--- src/rtl/alu_sequencer.sv ---
`default_nettype none
// ============================================================================
//  Module   : alu_sequencer
//  Brief    : Single-command bus initiator for the ArgonALU. Writes operands,
//             opcode and optional flags preload, then reads Y and flags back.
//  Revision : 1.0  initial release
// ============================================================================
module alu_sequencer #(
    parameter int WORDSIZE = 16,
    parameter int OPW      = 4
) (
    input  logic                i_Clk,
    input  logic                i_Reset,
    input  logic                i_cmdValid,
    output logic                o_cmdReady,
    input  logic [WORDSIZE-1:0] i_cmdA,
    input  logic [WORDSIZE-1:0] i_cmdB,
    input  logic [OPW-1:0]      i_cmdOp,
    input  logic                i_cmdWrF,
    input  logic [WORDSIZE-1:0] i_cmdFlags,
    output logic                o_rspValid,
    input  logic                i_rspReady,
    output logic [WORDSIZE-1:0] o_rspY,
    output logic [WORDSIZE-1:0] o_rspFlags,
    output logic                o_rspErr,
    output logic [WORDSIZE-1:0] o_busData,
    output logic                o_busValid,
    input  logic [WORDSIZE-1:0] i_busData,
    input  logic                i_busValid,
    output logic                o_latchA,
    output logic                o_latchB,
    output logic                o_latchF,
    output logic                o_latchOp,
    output logic                o_outputY,
    output logic                o_outputF
);

    localparam logic [2:0] c_IDLE  = 3'd0;
    localparam logic [2:0] c_WR_F  = 3'd1;
    localparam logic [2:0] c_WR_A  = 3'd2;
    localparam logic [2:0] c_WR_B  = 3'd3;
    localparam logic [2:0] c_WR_OP = 3'd4;
    localparam logic [2:0] c_EXEC  = 3'd5;
    localparam logic [2:0] c_RD_F  = 3'd6;
    localparam logic [2:0] c_RESP  = 3'd7;

    logic [2:0]          r_state;
    logic [2:0]          w_next_state;
    logic                w_accept;
    logic [WORDSIZE-1:0] r_cmd_a;
    logic [WORDSIZE-1:0] r_cmd_b;
    logic [WORDSIZE-1:0] r_cmd_flags;
    logic [OPW-1:0]      r_cmd_op;
    logic [WORDSIZE-1:0] r_rsp_y;
    logic [WORDSIZE-1:0] r_rsp_flags;
    logic                r_rsp_err;

    assign w_accept = i_cmdValid && (r_state == c_IDLE);

    // Writes run back-to-back: any bus-valid gap lets the ALU recompute flags.
    always_comb begin
        w_next_state = r_state;
        case (r_state)
            c_IDLE:  if (i_cmdValid) w_next_state = i_cmdWrF ? c_WR_F : c_WR_A;
            c_WR_F:  w_next_state = c_WR_A;
            c_WR_A:  w_next_state = c_WR_B;
            c_WR_B:  w_next_state = c_WR_OP;
            c_WR_OP: w_next_state = c_EXEC;
            c_EXEC:  w_next_state = c_RD_F;
            c_RD_F:  w_next_state = c_RESP;
            c_RESP:  if (i_rspReady) w_next_state = c_IDLE;
            default: w_next_state = c_IDLE;
        endcase
    end

    always_ff @(posedge i_Clk or posedge i_Reset) begin
        if (i_Reset) begin
            r_state     <= c_IDLE;
            r_cmd_a     <= '0;
            r_cmd_b     <= '0;
            r_cmd_flags <= '0;
            r_cmd_op    <= '0;
            r_rsp_y     <= '0;
            r_rsp_flags <= '0;
            r_rsp_err   <= 1'b0;
        end else begin
            r_state <= w_next_state;
            if (w_accept) begin
                r_cmd_a     <= i_cmdA;
                r_cmd_b     <= i_cmdB;
                r_cmd_flags <= i_cmdFlags;
                r_cmd_op    <= i_cmdOp;
                r_rsp_err   <= 1'b0;
            end
            // Y must be taken in EXEC; flags move once bus valid is low.
            if (r_state == c_EXEC) begin
                r_rsp_y <= i_busData;
                if (!i_busValid) r_rsp_err <= 1'b1;
            end
            if (r_state == c_RD_F) begin
                r_rsp_flags <= i_busData;
                if (!i_busValid) r_rsp_err <= 1'b1;
            end
        end
    end

    always_comb begin
        o_busData = '0;
        case (r_state)
            c_WR_F:  o_busData = r_cmd_flags;
            c_WR_A:  o_busData = r_cmd_a;
            c_WR_B:  o_busData = r_cmd_b;
            c_WR_OP: o_busData = {{(WORDSIZE-OPW){1'b0}}, r_cmd_op};
            default: o_busData = '0;
        endcase
    end

    assign o_cmdReady = (r_state == c_IDLE);
    assign o_rspValid = (r_state == c_RESP);
    assign o_busValid = (r_state == c_WR_F) || (r_state == c_WR_A) ||
                        (r_state == c_WR_B) || (r_state == c_WR_OP);
    assign o_latchF   = (r_state == c_WR_F);
    assign o_latchA   = (r_state == c_WR_A);
    assign o_latchB   = (r_state == c_WR_B);
    assign o_latchOp  = (r_state == c_WR_OP);
    assign o_outputY  = (r_state == c_EXEC);
    assign o_outputF  = (r_state == c_RD_F);
    assign o_rspY     = r_rsp_y;
    assign o_rspFlags = r_rsp_flags;
    assign o_rspErr   = r_rsp_err;

endmodule
`default_nettype wire

--- config.mk ---
export PLATFORM = asap7
export DESIGN_NAME = alu_sequencer
export DESIGN_NICKNAME = d
export VERILOG_FILES = /design/src/rtl/alu_sequencer.sv
export SDC_FILE = /design/constraint.sdc
export NUM_CORES = 1
export LEC_CHECK = 0
export BUFFER_PORTS_ARGS = -buffer_cell BUFx2_ASAP7_75t_R
export CAP_MARGIN = 30
export CORE_MARGIN = 2.5
export CORE_UTILIZATION = 45
export CORNER = TC
export CTS_CLUSTER_SIZE = 14
export DETAILED_ROUTE_END_ITERATION = 6
export GPL_TIMING_DRIVEN = 1
export PLACE_DENSITY = 0.71
export RECOVER_POWER = 50
export SYNTH_ARGS = -nofsm -noshare
export SYNTH_HDL_FRONTEND = slang
export SYNTH_SLANG_ARGS = --single-unit
--- constraint.sdc ---
# times in ps, capacitances in fF
create_clock -name i_Clk -period 362 [get_ports i_Clk]
set_input_delay 72.4 -clock i_Clk [delete_from_list [all_inputs] [get_ports i_Clk]]
set_output_delay 72.4 -clock i_Clk [all_outputs]
set_load 2 [all_outputs]
==> metrics.md, run 1 <==
| Metric | Value |
|---|---|
| CP Cell Sequence | `BUFx3 -> BUFx6f -> BUFx12f -> NAND2x1 -> AO33x2 -> BUFx6f` |
| WHS | `around 28 ps` |
| Syn. warnings | `1` |
| WS Path Type | `flop to output pin` |
| Clock Sinks | `roughly 90` |
| Max VDD drop | `5807 uV` |
| Compound-Gate Fraction of Synth Area | `22.42%` |
| Vias in the first global route | `4433` |
| Initial DRC Count | `around 160` |
| Setup Skew | `3.584 ps` |
| Largest net degree at the start of global routing | `slightly above 60` |
| Cts-stage hold buffer count | `0` |
| Antenna cells | `0` |
| GRT overflow | `0` |
| Main combinational cell family by area after synthesis | `compound AO/OA/AOI/OAI gates` |
| Initial core utilization | `47.14%` |
| Internal | `1025 uW` |
| Final instance area | `80.90 um^2` |
| DR vias | `between 4000 and 5000` |
| CTS H-tree lvls | `3` |
| Clk slew on worst S/H paths | `25 ps` |
| Commonest non-fill, non-tap cell in the layout | `BUFx2` |
| Clk Latency, worst-skew pair | `63 ps` |
| Die width | `16.80 um` |
| Fin crit share | `98.76%` |
| Core area | `132.9 um^2` |
| Wire per inst | `2.231 um` |
| Cell area after synthesis | `62.64 um^2` |
| Seq cells post-synth | `88` |
| P_sw | `557.4 uW` |
| Remaining DRCs | `0` |
| Post-Route Utilization | `between 60% and 70%` |
| Crit path DAT | `285 ps` |
| Most frequent cells in the layout | `BUFx2 (126), DFFASRHQNx1 (88), TIEHIx1 (88)` |
| Final Critical Period | `357.5 ps` |
| Die height | `16.80 um` |
| Async set or reset register ratio after synthesis | `100.0%` |
| Final wirelength | `1.624 mm` |
| GRT Overall Usage | `6.903%` |
| Post-synthesis average cell area | `0.1488 um^2` |
| First-pass DRT Iterations | `4` |
| Slowest cell on the critical path | `DFFASRHQNx1` |
| Synthesized instance count | `421` |
| Top FF cell, synth | `DFFASRHQNx1` |
| Xor and xnor area share after synthesis | `less than 1%` |
| DR vias/cell | `6.430` |
| Startpoint Class | `flop` |
| IO Pins | `132` |
| Area after DPL | `77.52 um^2` |
| Root Driver | `BUFx4` |
| Max Cap Viol | `0` |
| Seq pwr share | `a little over a third` |
| Post-synthesis adder-cell area fraction | `0%` |
| CTS Buffer Depth | `2` |
| Yosys cell types | `30` |
| DP HPWL | `~1.2 mm` |
| Area delta synth->final | `29.17%` |
| Simple-gate share of the synthesized area | `15.76%` |
| TritonCTS clock tree | `built` |
| Final setup viols | `0` |
| Switch share | `35.21%` |
| CTS buffer count | `9` |
| Std cell rows | `42` |
| Worst-path fanout max | `7` |
| FMAX | `around 2.8 GHz` |
| Final net count | `716` |
| Slew at the pin with the worst max-slew slack | `slightly below 400 ps` |
| Pleak | `0.05800 uW` |
| Die ar. | `282.1 um^2` |
| Pwr dens | `19560 nW/um^2` |
| Final Hold Vio Count | `0` |
| Worst path most repeated cell | `BUFx6f` |
| Share of cells above drive strength 1 | `49.53%` |
| Slew headroom | `-22.29%` |
| Failing checks | `max-slew violations` |
| Sequential share of the synthesized area | `53.26%` |
| Critical path endpoint category | `output pin` |
| Post-route ant nets | `0` |
| Combinational share of power | `52.9%` |
| Status | `finished, violations left` |
| Global-route wire length before repair | `2.451 mm` |
| Max-slew violation count | `45` |
| Clock share of power | `10.5%` |
| Worst Hold Class | `input pin to flop` |
| Port bufs | `131` |
| CP required | `290 ps` |
| Gpl congestion | `0.5381` |
| RSZ-0062 raised after global routing | `true` |
| CP peak stage delay | `72 ps` |
## layer usage
| layer | GRT usage [%] | wire [um] | up-vias | part of all wire (%) |
|---|---|---|---|---|
| M1 | - | - | 1717 | - |
| M2 | 14.32 | 577 | 2547 | 36 |
| M3 | 12.12 | 695 | 337 | 43 |
| M4 | 4.638 | 245 | 80 | 15 |
| M5 | 3.172 | 106 | 0 | 6.5 |
| M6 | 0 | 0 | 0 | 0 |
| M7 | 0 | 0 | - | 0 |
## logic make-up (layout without fill, tap and decap cells)
group,count (synthesis),count (layout)
AO/OA/AOI/OAI,132,132
AND/OR/NAND/NOR,112,112
flip-flops,88,88
buffers and inverters,86,222
XOR/XNOR,2,2
other,1,88
## sequential cells by signal, summed over array words and instances (netlist names)
register and cells:
o_rspErr 1, r_cmd_flags 16, r_cmd_b 16, r_cmd_op 4, o_rspFlags 16, r_cmd_a 16
r_state 3, o_rspY 16
## power groups by stage
stage	Clock, uW	Combinational [uW]	Sequential [uW]
floorplan	0	602	576
CTS	168	803	575
detailed placement	0	781	586
global placement	0	775	584
global route	176	881	586
finish	167	837	579
## through the flow
stage               setup WS (ps)  total power (uW)  setup TNS [ps]  cells
CTS                        0.7585              1545               0    726
global route               -3.530              1644          -10.02    728
global placement            44.65              1359               0    710
detailed placement          39.38              1368               0    710
finish                      4.471              1583               0    728
floorplan                   58.19              1178               0    508
## path summary, 6_finish.rpt
| kind | startpoint | end | cells after the start | slack [ps] |
|---|---|---|---|---|
| max | r_state[1] | o_busData[11] | 6 | 4 |
| min in group asynchronous | i_Reset | o_rspFlags[2] | 2 | 102 |
| min | i_cmdA[10] | r_cmd_a[10] | 2 | 28 |
| max in group asynchronous | i_Reset | o_rspFlags[3] | 3 | 73 |
| max reg2reg | r_state[1] | r_cmd_flags[9] | 7 | 42 |
| min reg2reg | r_cmd_a[3] | r_cmd_a[3] | 2 | 69 |
## critical path: cells and delay by family (launching register included)
kind | cells | cell delay, ps
buf+inv | 4 | 92
flops | 1 | 72
compound gates | 1 | 32
simple gates | 1 | 17
## Yosys cell counts, types with 5 or more instances
library cell / instances / share of area, %
OA21x2: 84 / 14
BUFx2: 17 / 2.0
INVx1: 55 / 3.8
DFFASRHQNx1: 88 / 53
AO33x2: 11 / 2.6
OR2x2: 33 / 4.6
AO21x1: 23 / 3.2
NAND2x1: 59 / 8.2
AND2x2: 7 / 0.98
BUFx3: 5 / 0.70
AND3x1: 5 / 0.70
## cell type report
cell class / instances / area, um^2
Clock buffer: 13 / 1.545
Fill cell: 725 / 51.98
Inverter: 59 / 2.654
Multi-Input combinational cell: 246 / 24.93
Sequential cell: 88 / 33.36
Tap cell: 84 / 2.449
Tie cell: 88 / 3.849
Timing Repair Buffer: 150 / 12.12
## repair_timing
item / CTS / global route
cloned: 0 / 1
hold endpoints to repair: 0 / 0
pin swaps: 0 / 8
setup endpoints to repair: 15 / 16
resized for setup: 4 / 29
setup buffers: 3 / 1
No activity file was read; power rests on OpenSTA's default activity.
==> run 2, diff against run 1 <==
CORE_MARGIN = 1   (was 2.5)
==> run 2 against run 1 <==
Net effect:
- the run now ends clean
- clock-buffer cell count grew 3
- design area rose by 0.13%
- non-clock buffer count increased by 4
- fmax increased by 0.90%
- register-to-register slack better by 28 ps
- global-route usage up 2.2 points
- total power down 0.15%
- critical path depth fell by 2
- cell count increased by 1.2%
- via count decreased by 1.4%
==> metrics.md, run 2 (synthesis gave the netlist of run 1 again) <==
| Metric | Value |
|---|---|
| Antenna cells | `0 (unchanged)` |
| WS Path Type | `flop to output pin (unchanged)` |
| Root Driver | `BUFx4 (unchanged)` |
| FMAX | `2.822 GHz (was 2.797 GHz)` |
| P_sw | `540.7 uW (was 557.4 uW)` |
| Critical hold path startpoint | `i_cmdFlags[4] (was i_cmdA[10])` |
| GRT Overall Usage | `9.059% (was 6.903%)` |
| Seq pwr share | `36.6% (about the same)` |
| Cts-stage hold buffer count | `0 (unchanged)` |
| Fin worst setup slack | `7.664 ps (was 4.471 ps)` |
| WL M3 | `635 um (was 695 um)` |
| Reg2Reg Depth | `6 (was 7)` |
| Vias in the first global route | `4464 (was 4433)` |
| Final Critical Period | `354.3 ps (was 357.5 ps)` |
| CTS H-tree lvls | `3 (unchanged)` |
| Die ar. | `190.4 um^2 (was 282.1 um^2)` |
| Reg2Reg Capture Point | `r_cmd_flags[10] (was r_cmd_flags[9])` |
| RSZ-0062 raised after global routing | `true (unchanged)` |
| Startpoint Class | `flop (unchanged)` |
| Initial DRC Count | `67 (was 161)` |
| CTS buffer count | `9 (unchanged)` |
| Std cell rows | `43 (was 42)` |
| Wire per inst | `1.877 um (was 2.231 um)` |
| Hold Path End | `r_cmd_flags[4] (was r_cmd_a[10])` |
| Core area | `136.0 um^2 (was 132.9 um^2)` |
| Clk Latency, worst-skew pair | `64 ps (was 63 ps)` |
| Critical path endpoint category | `output pin (unchanged)` |
| Crit path DAT | `282 ps (was 285 ps)` |
| FILL cells | `736 (was 725)` |
| Area delta synth->final | `29.33% (was 29.17%)` |
| Slew headroom | `17.87% (was -22.29%)` |
| DR vias | `4617 (was 4681)` |
| Die height | `13.80 um (was 16.80 um)` |
| Gpl congestion | `0.5446 (was 0.5381)` |
| Most frequent cells in the layout | `BUFx2 (134), DFFASRHQNx1 (88), TIEHIx1 (88) (was BUFx2 (126), DFFASRHQNx1 (88), TIEHIx1 (88))` |
| Internal | `1040 uW (was 1025 uW)` |
| Share of cells above drive strength 1 | `48.85% (was 49.53%)` |
| Post-route ant nets | `0 (unchanged)` |
| GRT overflow | `0 (unchanged)` |
| Largest net degree at the start of global routing | `59 (was 62)` |
| Clock share of power | `12.5% (was 10.5%)` |
| TritonCTS clock tree | `built (unchanged)` |
| Register-to-register setup slack | `70 ps (was 42 ps)` |
| DR WL M4 | `160 um (was 245 um)` |
| Slew at the pin with the worst max-slew slack | `262.8 ps (was 391.3 ps)` |
| CTS Buffer Depth | `2 (unchanged)` |
| Total design power | `1580 uW (was 1583 uW)` |
| IO Pins | `132 (unchanged)` |
| Hold depth | `2 (unchanged)` |
| Final Hold Vio Count | `0 (unchanged)` |
| Commonest non-fill, non-tap cell in the layout | `BUFx2 (unchanged)` |
| Pwr dens | `19510 nW/um^2 (was 19560 nW/um^2)` |
| Final net count | `720 (was 716)` |
| Final setup viols | `0 (unchanged)` |
| M2 Routed Length | `518 um (was 577 um)` |
| Worst-path fanout max | `13 (was 7)` |
| Remaining DRCs | `0 (unchanged)` |
| Status | `complete, no violations (was finished, violations left)` |
| Fin crit share | `97.88% (was 98.76%)` |
| Pre-CTS setup slack | `67.63 ps (was 39.38 ps)` |
| DP HPWL | `1.028 mm (was 1.232 mm)` |
| Max VDD drop | `6368 uV (was 5807 uV)` |
| Clock Sinks | `88 (unchanged)` |
| Worst Hold Class | `input pin to flop (unchanged)` |
| Reg-to-Reg Start | `r_state[1] (unchanged)` |
| First-pass DRT Iterations | `3 (was 4)` |
| Global-route wire length before repair | `2.213 mm (was 2.451 mm)` |
| Die width | `13.80 um (was 16.80 um)` |
| DR vias/cell | `6.265 (was 6.430)` |
| Initial core utilization | `46.04% (was 47.14%)` |
| Final wirelength | `1.383 mm (was 1.624 mm)` |
| Pleak | `0.05823 uW (was 0.05800 uW)` |
| Setup Skew | `3.444 ps (was 3.584 ps)` |
| Max Cap Viol | `0 (unchanged)` |
| Port bufs | `131 (unchanged)` |
| CP required | `290 ps (about the same)` |
| Clk slew on worst S/H paths | `26 ps (was 25 ps)` |
| WHS | `26.29 ps (was 27.94 ps)` |
| Max-slew violation count | `0 (was 45)` |
| Combinational share of power | `51.0% (was 52.9%)` |
| Post-Route Utilization | `59.54% (was 60.88%)` |
| Switch share | `34.21% (was 35.21%)` |
-- run 2: power groups by stage --
| stage | clock (uW) | combinational (uW) | sequential (uW) |
|---|---|---|---|
| 2_1_floorplan | 0 | 602 | 576 |
| 6_report | 197 | 806 | 578 |
| 4_1_cts | 201 | 782 | 577 |
| 5_1_grt | 210 | 845 | 586 |
| 3_5_place_dp | 0 | 768 | 589 |
| 3_3_place_gp | 0 | 762 | 588 |
-- run 2: worst max-delay path by stage --
stage	startpoint	end	slack (ps)	depth (start not counted)
after floorplan	i_Reset	o_rspErr	58	1
after global placement	r_state[2]	o_outputY	68	4
after detailed placement	r_state[2]	o_outputY	68	4
after CTS	r_state[1]	o_busData[6]	0.5	4
after global routing	r_state[0]	o_busData[1]	-3	5
final	r_state[0]	o_busData[6]	8	4
-- run 2: area by class of cell --
class | count | area [um^2] | share of cell area, %
clock buffers | 16 | 2.056 | 2.538
multi-input cells | 246 | 24.41 | 30.13
flip-flops and latches | 88 | 33.36 | 41.18
repair buffers | 154 | 12.13 | 14.97
well taps | 86 | 2.508 | 3.096
inverters | 59 | 2.697 | 3.330
tie cells | 88 | 3.849 | 4.752
-- run 2: critical path: stages (launching register included) --
cell         delay [ps]
DFFASRHQNx1          70
BUFx4f               34
AND2x2               37
AO33x2               49
BUFx2                24
-- run 2: per-stage QoR --
| stage | cells | instance area [um^2] | TNS [ps] |
|---|---|---|---|
| 2_1_floorplan | 508 | 66.44 | 0 |
| 3_3_place_gp | 711 | 77.67 | 0 |
| 3_5_place_dp | 711 | 77.67 | 0 |
| 4_1_cts | 730 | 80.06 | 0 |
| 5_1_grt | 737 | 81.01 | -5.552 |
| 6_report | 737 | 81.01 | 0 |
-- run 2: repair_timing --
action | 4_1_cts | 5_1_grt
endpoints found under the setup margin | 4 | 18
setup buffers | 3 | 6
pin swaps | 0 | 0
cloned | 0 | 1
endpoints found under the hold margin | 0 | 0
resized for setup | 2 | 12
-- run 2: layer usage --
layer	GRT usage [%]	share of wire, %
M7	0	0
M2	20.60	37
M5	3.978	5.0
M6	0	0
M4	3.293	12
M3	17.04	46
==> run 3, diff against run 2 <==
CTS_CLUSTER_SIZE = unset   (was 14)
PLACE_DENSITY = 0.73   (was 0.71)
clock period = 301 ps   (was 362 ps; I/O delays follow)
==> run 3 against run 2 <==
Net effect:
- the run now ends with max-slew violations, negative setup slack unresolved
- setup slack worse by 41 ps
- sequential power up 20%
- clock-buffer cell count decreased by 2
- register-to-register slack got worse by 33 ps
- total power up 22%
- flip-flop and latch count did not move
- critical path type unchanged
- largest power group unchanged
==> metrics.md, run 3 (synthesis gave the netlist of run 1 again) <==
| Metric | Value |
|---|---|
| Final Critical Period | `334.0 ps` |
| Max VDD drop | `7711 uV (was 6368 uV)` |
| Port bufs | `131 (unchanged)` |
| Final wirelength | `1.393 mm (was 1.383 mm)` |
| Post-Route Utilization | `60.39% (was 59.54%)` |
| Final instance area | `82.16 um^2 (was 81.01 um^2)` |
| Die ar. | `190.4 um^2 (unchanged)` |
| Root Driver | `BUFx4 (unchanged)` |
| Commonest non-fill, non-tap cell in the layout | `BUFx2 (unchanged)` |
| Clock Sinks | `88 (unchanged)` |
| Buf/Inv on CP | `2 (unchanged)` |
| Most frequent cells in the layout | `BUFx2 (115), DFFASRHQNx1 (88), TIEHIx1 (88) (was BUFx2 (134), DFFASRHQNx1 (88), TIEHIx1 (88))` |
| Status | `finished, violations left (was complete, no violations)` |
| CP Cell Sequence | `BUFx6f -> AND3x1 -> AO32x1 -> AO221x1 -> BUFx3 (was BUFx4f -> AND2x2 -> AO33x2 -> BUFx2)` |
| Std cell rows | `43 (unchanged)` |
| Clk Latency, worst-skew pair | `65 ps (was 64 ps)` |
| P_sw | `662.6 uW (was 540.7 uW)` |
| CP startpoint | `r_state[0] (unchanged)` |
| Seq pwr share | `35.8% (was 36.6%)` |
| Final Non-Filler Cells | `742 (was 737)` |
| IO Pins | `132 (unchanged)` |
| Fin crit share | `111.0%` |
| Reg2Reg Depth | `6 (unchanged)` |
| Core area | `136.0 um^2 (unchanged)` |
| GRT overflow | `0 (unchanged)` |
| FMAX | `2.994 GHz` |
| Reg-to-Reg Start | `r_state[0] (was r_state[1])` |
| Final Hold Vio Count | `0 (unchanged)` |
| Reg2Reg Capture Point | `r_cmd_flags[9] (was r_cmd_flags[10])` |
| DR vias/cell | `6.189 (was 6.265)` |
| Dpl cells | `717 (was 711)` |
| Cell count along the critical path | `5 (was 4)` |
| Clock share of power | `10.4% (was 12.5%)` |
| Pleak | `0.06071 uW (was 0.05823 uW)` |
| Register-to-register setup slack | `37 ps (was 70 ps)` |
| TritonCTS clock tree | `built (unchanged)` |
| Slowest cell on the critical path | `DFFASRHQNx1 (unchanged)` |
| WHS | `13.10 ps (was 26.29 ps)` |
| Setup Skew | `4.191 ps (was 3.444 ps)` |
| CP peak stage delay | `72 ps (was 70 ps)` |
| Combinational share of power | `53.8% (was 51.0%)` |
| Internal | `1266 uW (was 1040 uW)` |
| Failing checks | `max-slew violations, negative setup slack` |
| WS Path Type | `flop to output pin (unchanged)` |
| Global-route wire length before repair | `2.233 mm (was 2.213 mm)` |
| Crit path to | `o_busData[1] (was o_busData[6])` |
| Post-route ant nets | `0 (unchanged)` |
| DR vias | `4592 (was 4617)` |
| Startpoint Class | `flop (unchanged)` |
| Worst-path fanout max | `9 (was 13)` |
| Critical path endpoint category | `output pin (unchanged)` |
| Largest net degree at the start of global routing | `48 (was 59)` |
| Top delay family on crit path | `flip-flops (unchanged)` |
| Switch share | `34.35% (was 34.21%)` |
| CTS H-tree lvls | `3 (unchanged)` |
| Wire per inst | `1.877 um (about the same)` |
| Die width | `13.80 um (unchanged)` |
| Cts-stage hold buffer count | `0 (unchanged)` |
| Crit path DAT | `274 ps (was 282 ps)` |
| RSZ-0062 raised after global routing | `true (unchanged)` |
| Area after DPL | `78.08 um^2 (was 77.67 um^2)` |
| CP required | `241 ps (was 290 ps)` |
| CTS Buffer Depth | `2 (unchanged)` |
| Gpl congestion | `0.5562 (was 0.5446)` |
| First-pass DRT Iterations | `4 (was 3)` |
| Pwr dens | `23480 nW/um^2 (was 19510 nW/um^2)` |
| Slew headroom | `-4.394% (was 17.87%)` |
| CTS buffer count | `9 (unchanged)` |
| Initial core utilization | `46.04% (unchanged)` |
| Pre-CTS setup slack | `23.46 ps (was 67.63 ps)` |
| GRT Overall Usage | `9.123% (was 9.059%)` |
| Antenna cells | `0 (unchanged)` |
| Vias in the first global route | `4503 (was 4464)` |
| Final setup viols | `21 (was 0)` |
| Max Cap Viol | `0 (unchanged)` |
| FILL cells | `717 (was 736)` |
| Fin worst setup slack | `-33.01 ps (was 7.664 ps)` |
| Clk slew on worst S/H paths | `27 ps (was 26 ps)` |
| Worst Hold Class | `input pin to flop (unchanged)` |
| Share of cells above drive strength 1 | `49.39% (was 48.85%)` |
| Area delta synth->final | `31.17% (was 29.33%)` |
| Max-slew violation count | `40 (was 0)` |
| Die height | `13.80 um (unchanged)` |
| DP HPWL | `1.062 mm (was 1.028 mm)` |
| Slew at the pin with the worst max-slew slack | `334.1 ps (was 262.8 ps)` |
| Remaining DRCs | `0 (unchanged)` |
| Initial DRC Count | `120 (was 67)` |
| Final net count | `725 (was 720)` |
[run 3: repair_timing]
action,4_1_cts,5_1_grt
resized for setup,24,30
pin swaps,3,2
endpoints found under the setup margin,22,24
setup buffers,7,2
[run 3: per-layer routing]
layer	part of all wire [%]	routed length [um]	vias to the layer above	global-route usage (%)
M1	-	-	1738	-
M7	0	0	-	0
M2	37	511	2466	19.95
M5	4.7	66	0	3.351
M4	12	165	60	4.329
M6	0	0	0	0
M3	47	650	328	17.50
[run 3: worst min-delay path by stage]
| stage | end | from | slack, ps | cells after the start |
|---|---|---|---|---|
| 5_1_grt | r_cmd_flags[0] | i_cmdFlags[0] | 8 | 2 |
| 2_1_floorplan | r_cmd_b[2] | r_cmd_b[2] | 68 | 2 |
| 4_1_cts | r_cmd_flags[0] | i_cmdFlags[0] | 13 | 2 |
| 3_3_place_gp | r_cmd_a[3] | r_cmd_a[3] | 70 | 2 |
| 6_report | r_cmd_flags[2] | i_cmdFlags[2] | 13 | 2 |
| 3_5_place_dp | r_cmd_a[3] | r_cmd_a[3] | 71 | 2 |
[run 3: layout make-up]
| class | count | area, um^2 | area share, % |
|---|---|---|---|
| well taps | 86 | 2.508 | 3.052 |
| repair buffers | 159 | 13.56 | 16.50 |
| clock inverters | 2 | 0.1604 | 0.1952 |
| tie cells | 88 | 3.849 | 4.685 |
| multi-input cells | 246 | 24.57 | 29.90 |
| inverters | 59 | 2.668 | 3.248 |
| flip-flops and latches | 88 | 33.36 | 40.60 |
| clock buffers | 14 | 1.487 | 1.810 |
[run 3: stage by stage]
step | setup TNS [ps] | total power (uW)
3_3_place_gp | 0 | 1632
4_1_cts | -555.2 | 1890
6_report | -471.6 | 1929
2_1_floorplan | 0 | 1417
5_1_grt | -697.8 | 2000
3_5_place_dp | 0 | 1644
[run 3: power by group through the flow]
stage / Combinational, uW / Clock, uW / Sequential, uW
3_5_place_dp: 939 / 0 / 705
6_report: 1040 / 200 / 691
4_1_cts: 995 / 203 / 692
5_1_grt: 1090 / 214 / 700
2_1_floorplan: 724 / 0 / 693
3_3_place_gp: 930 / 0 / 703
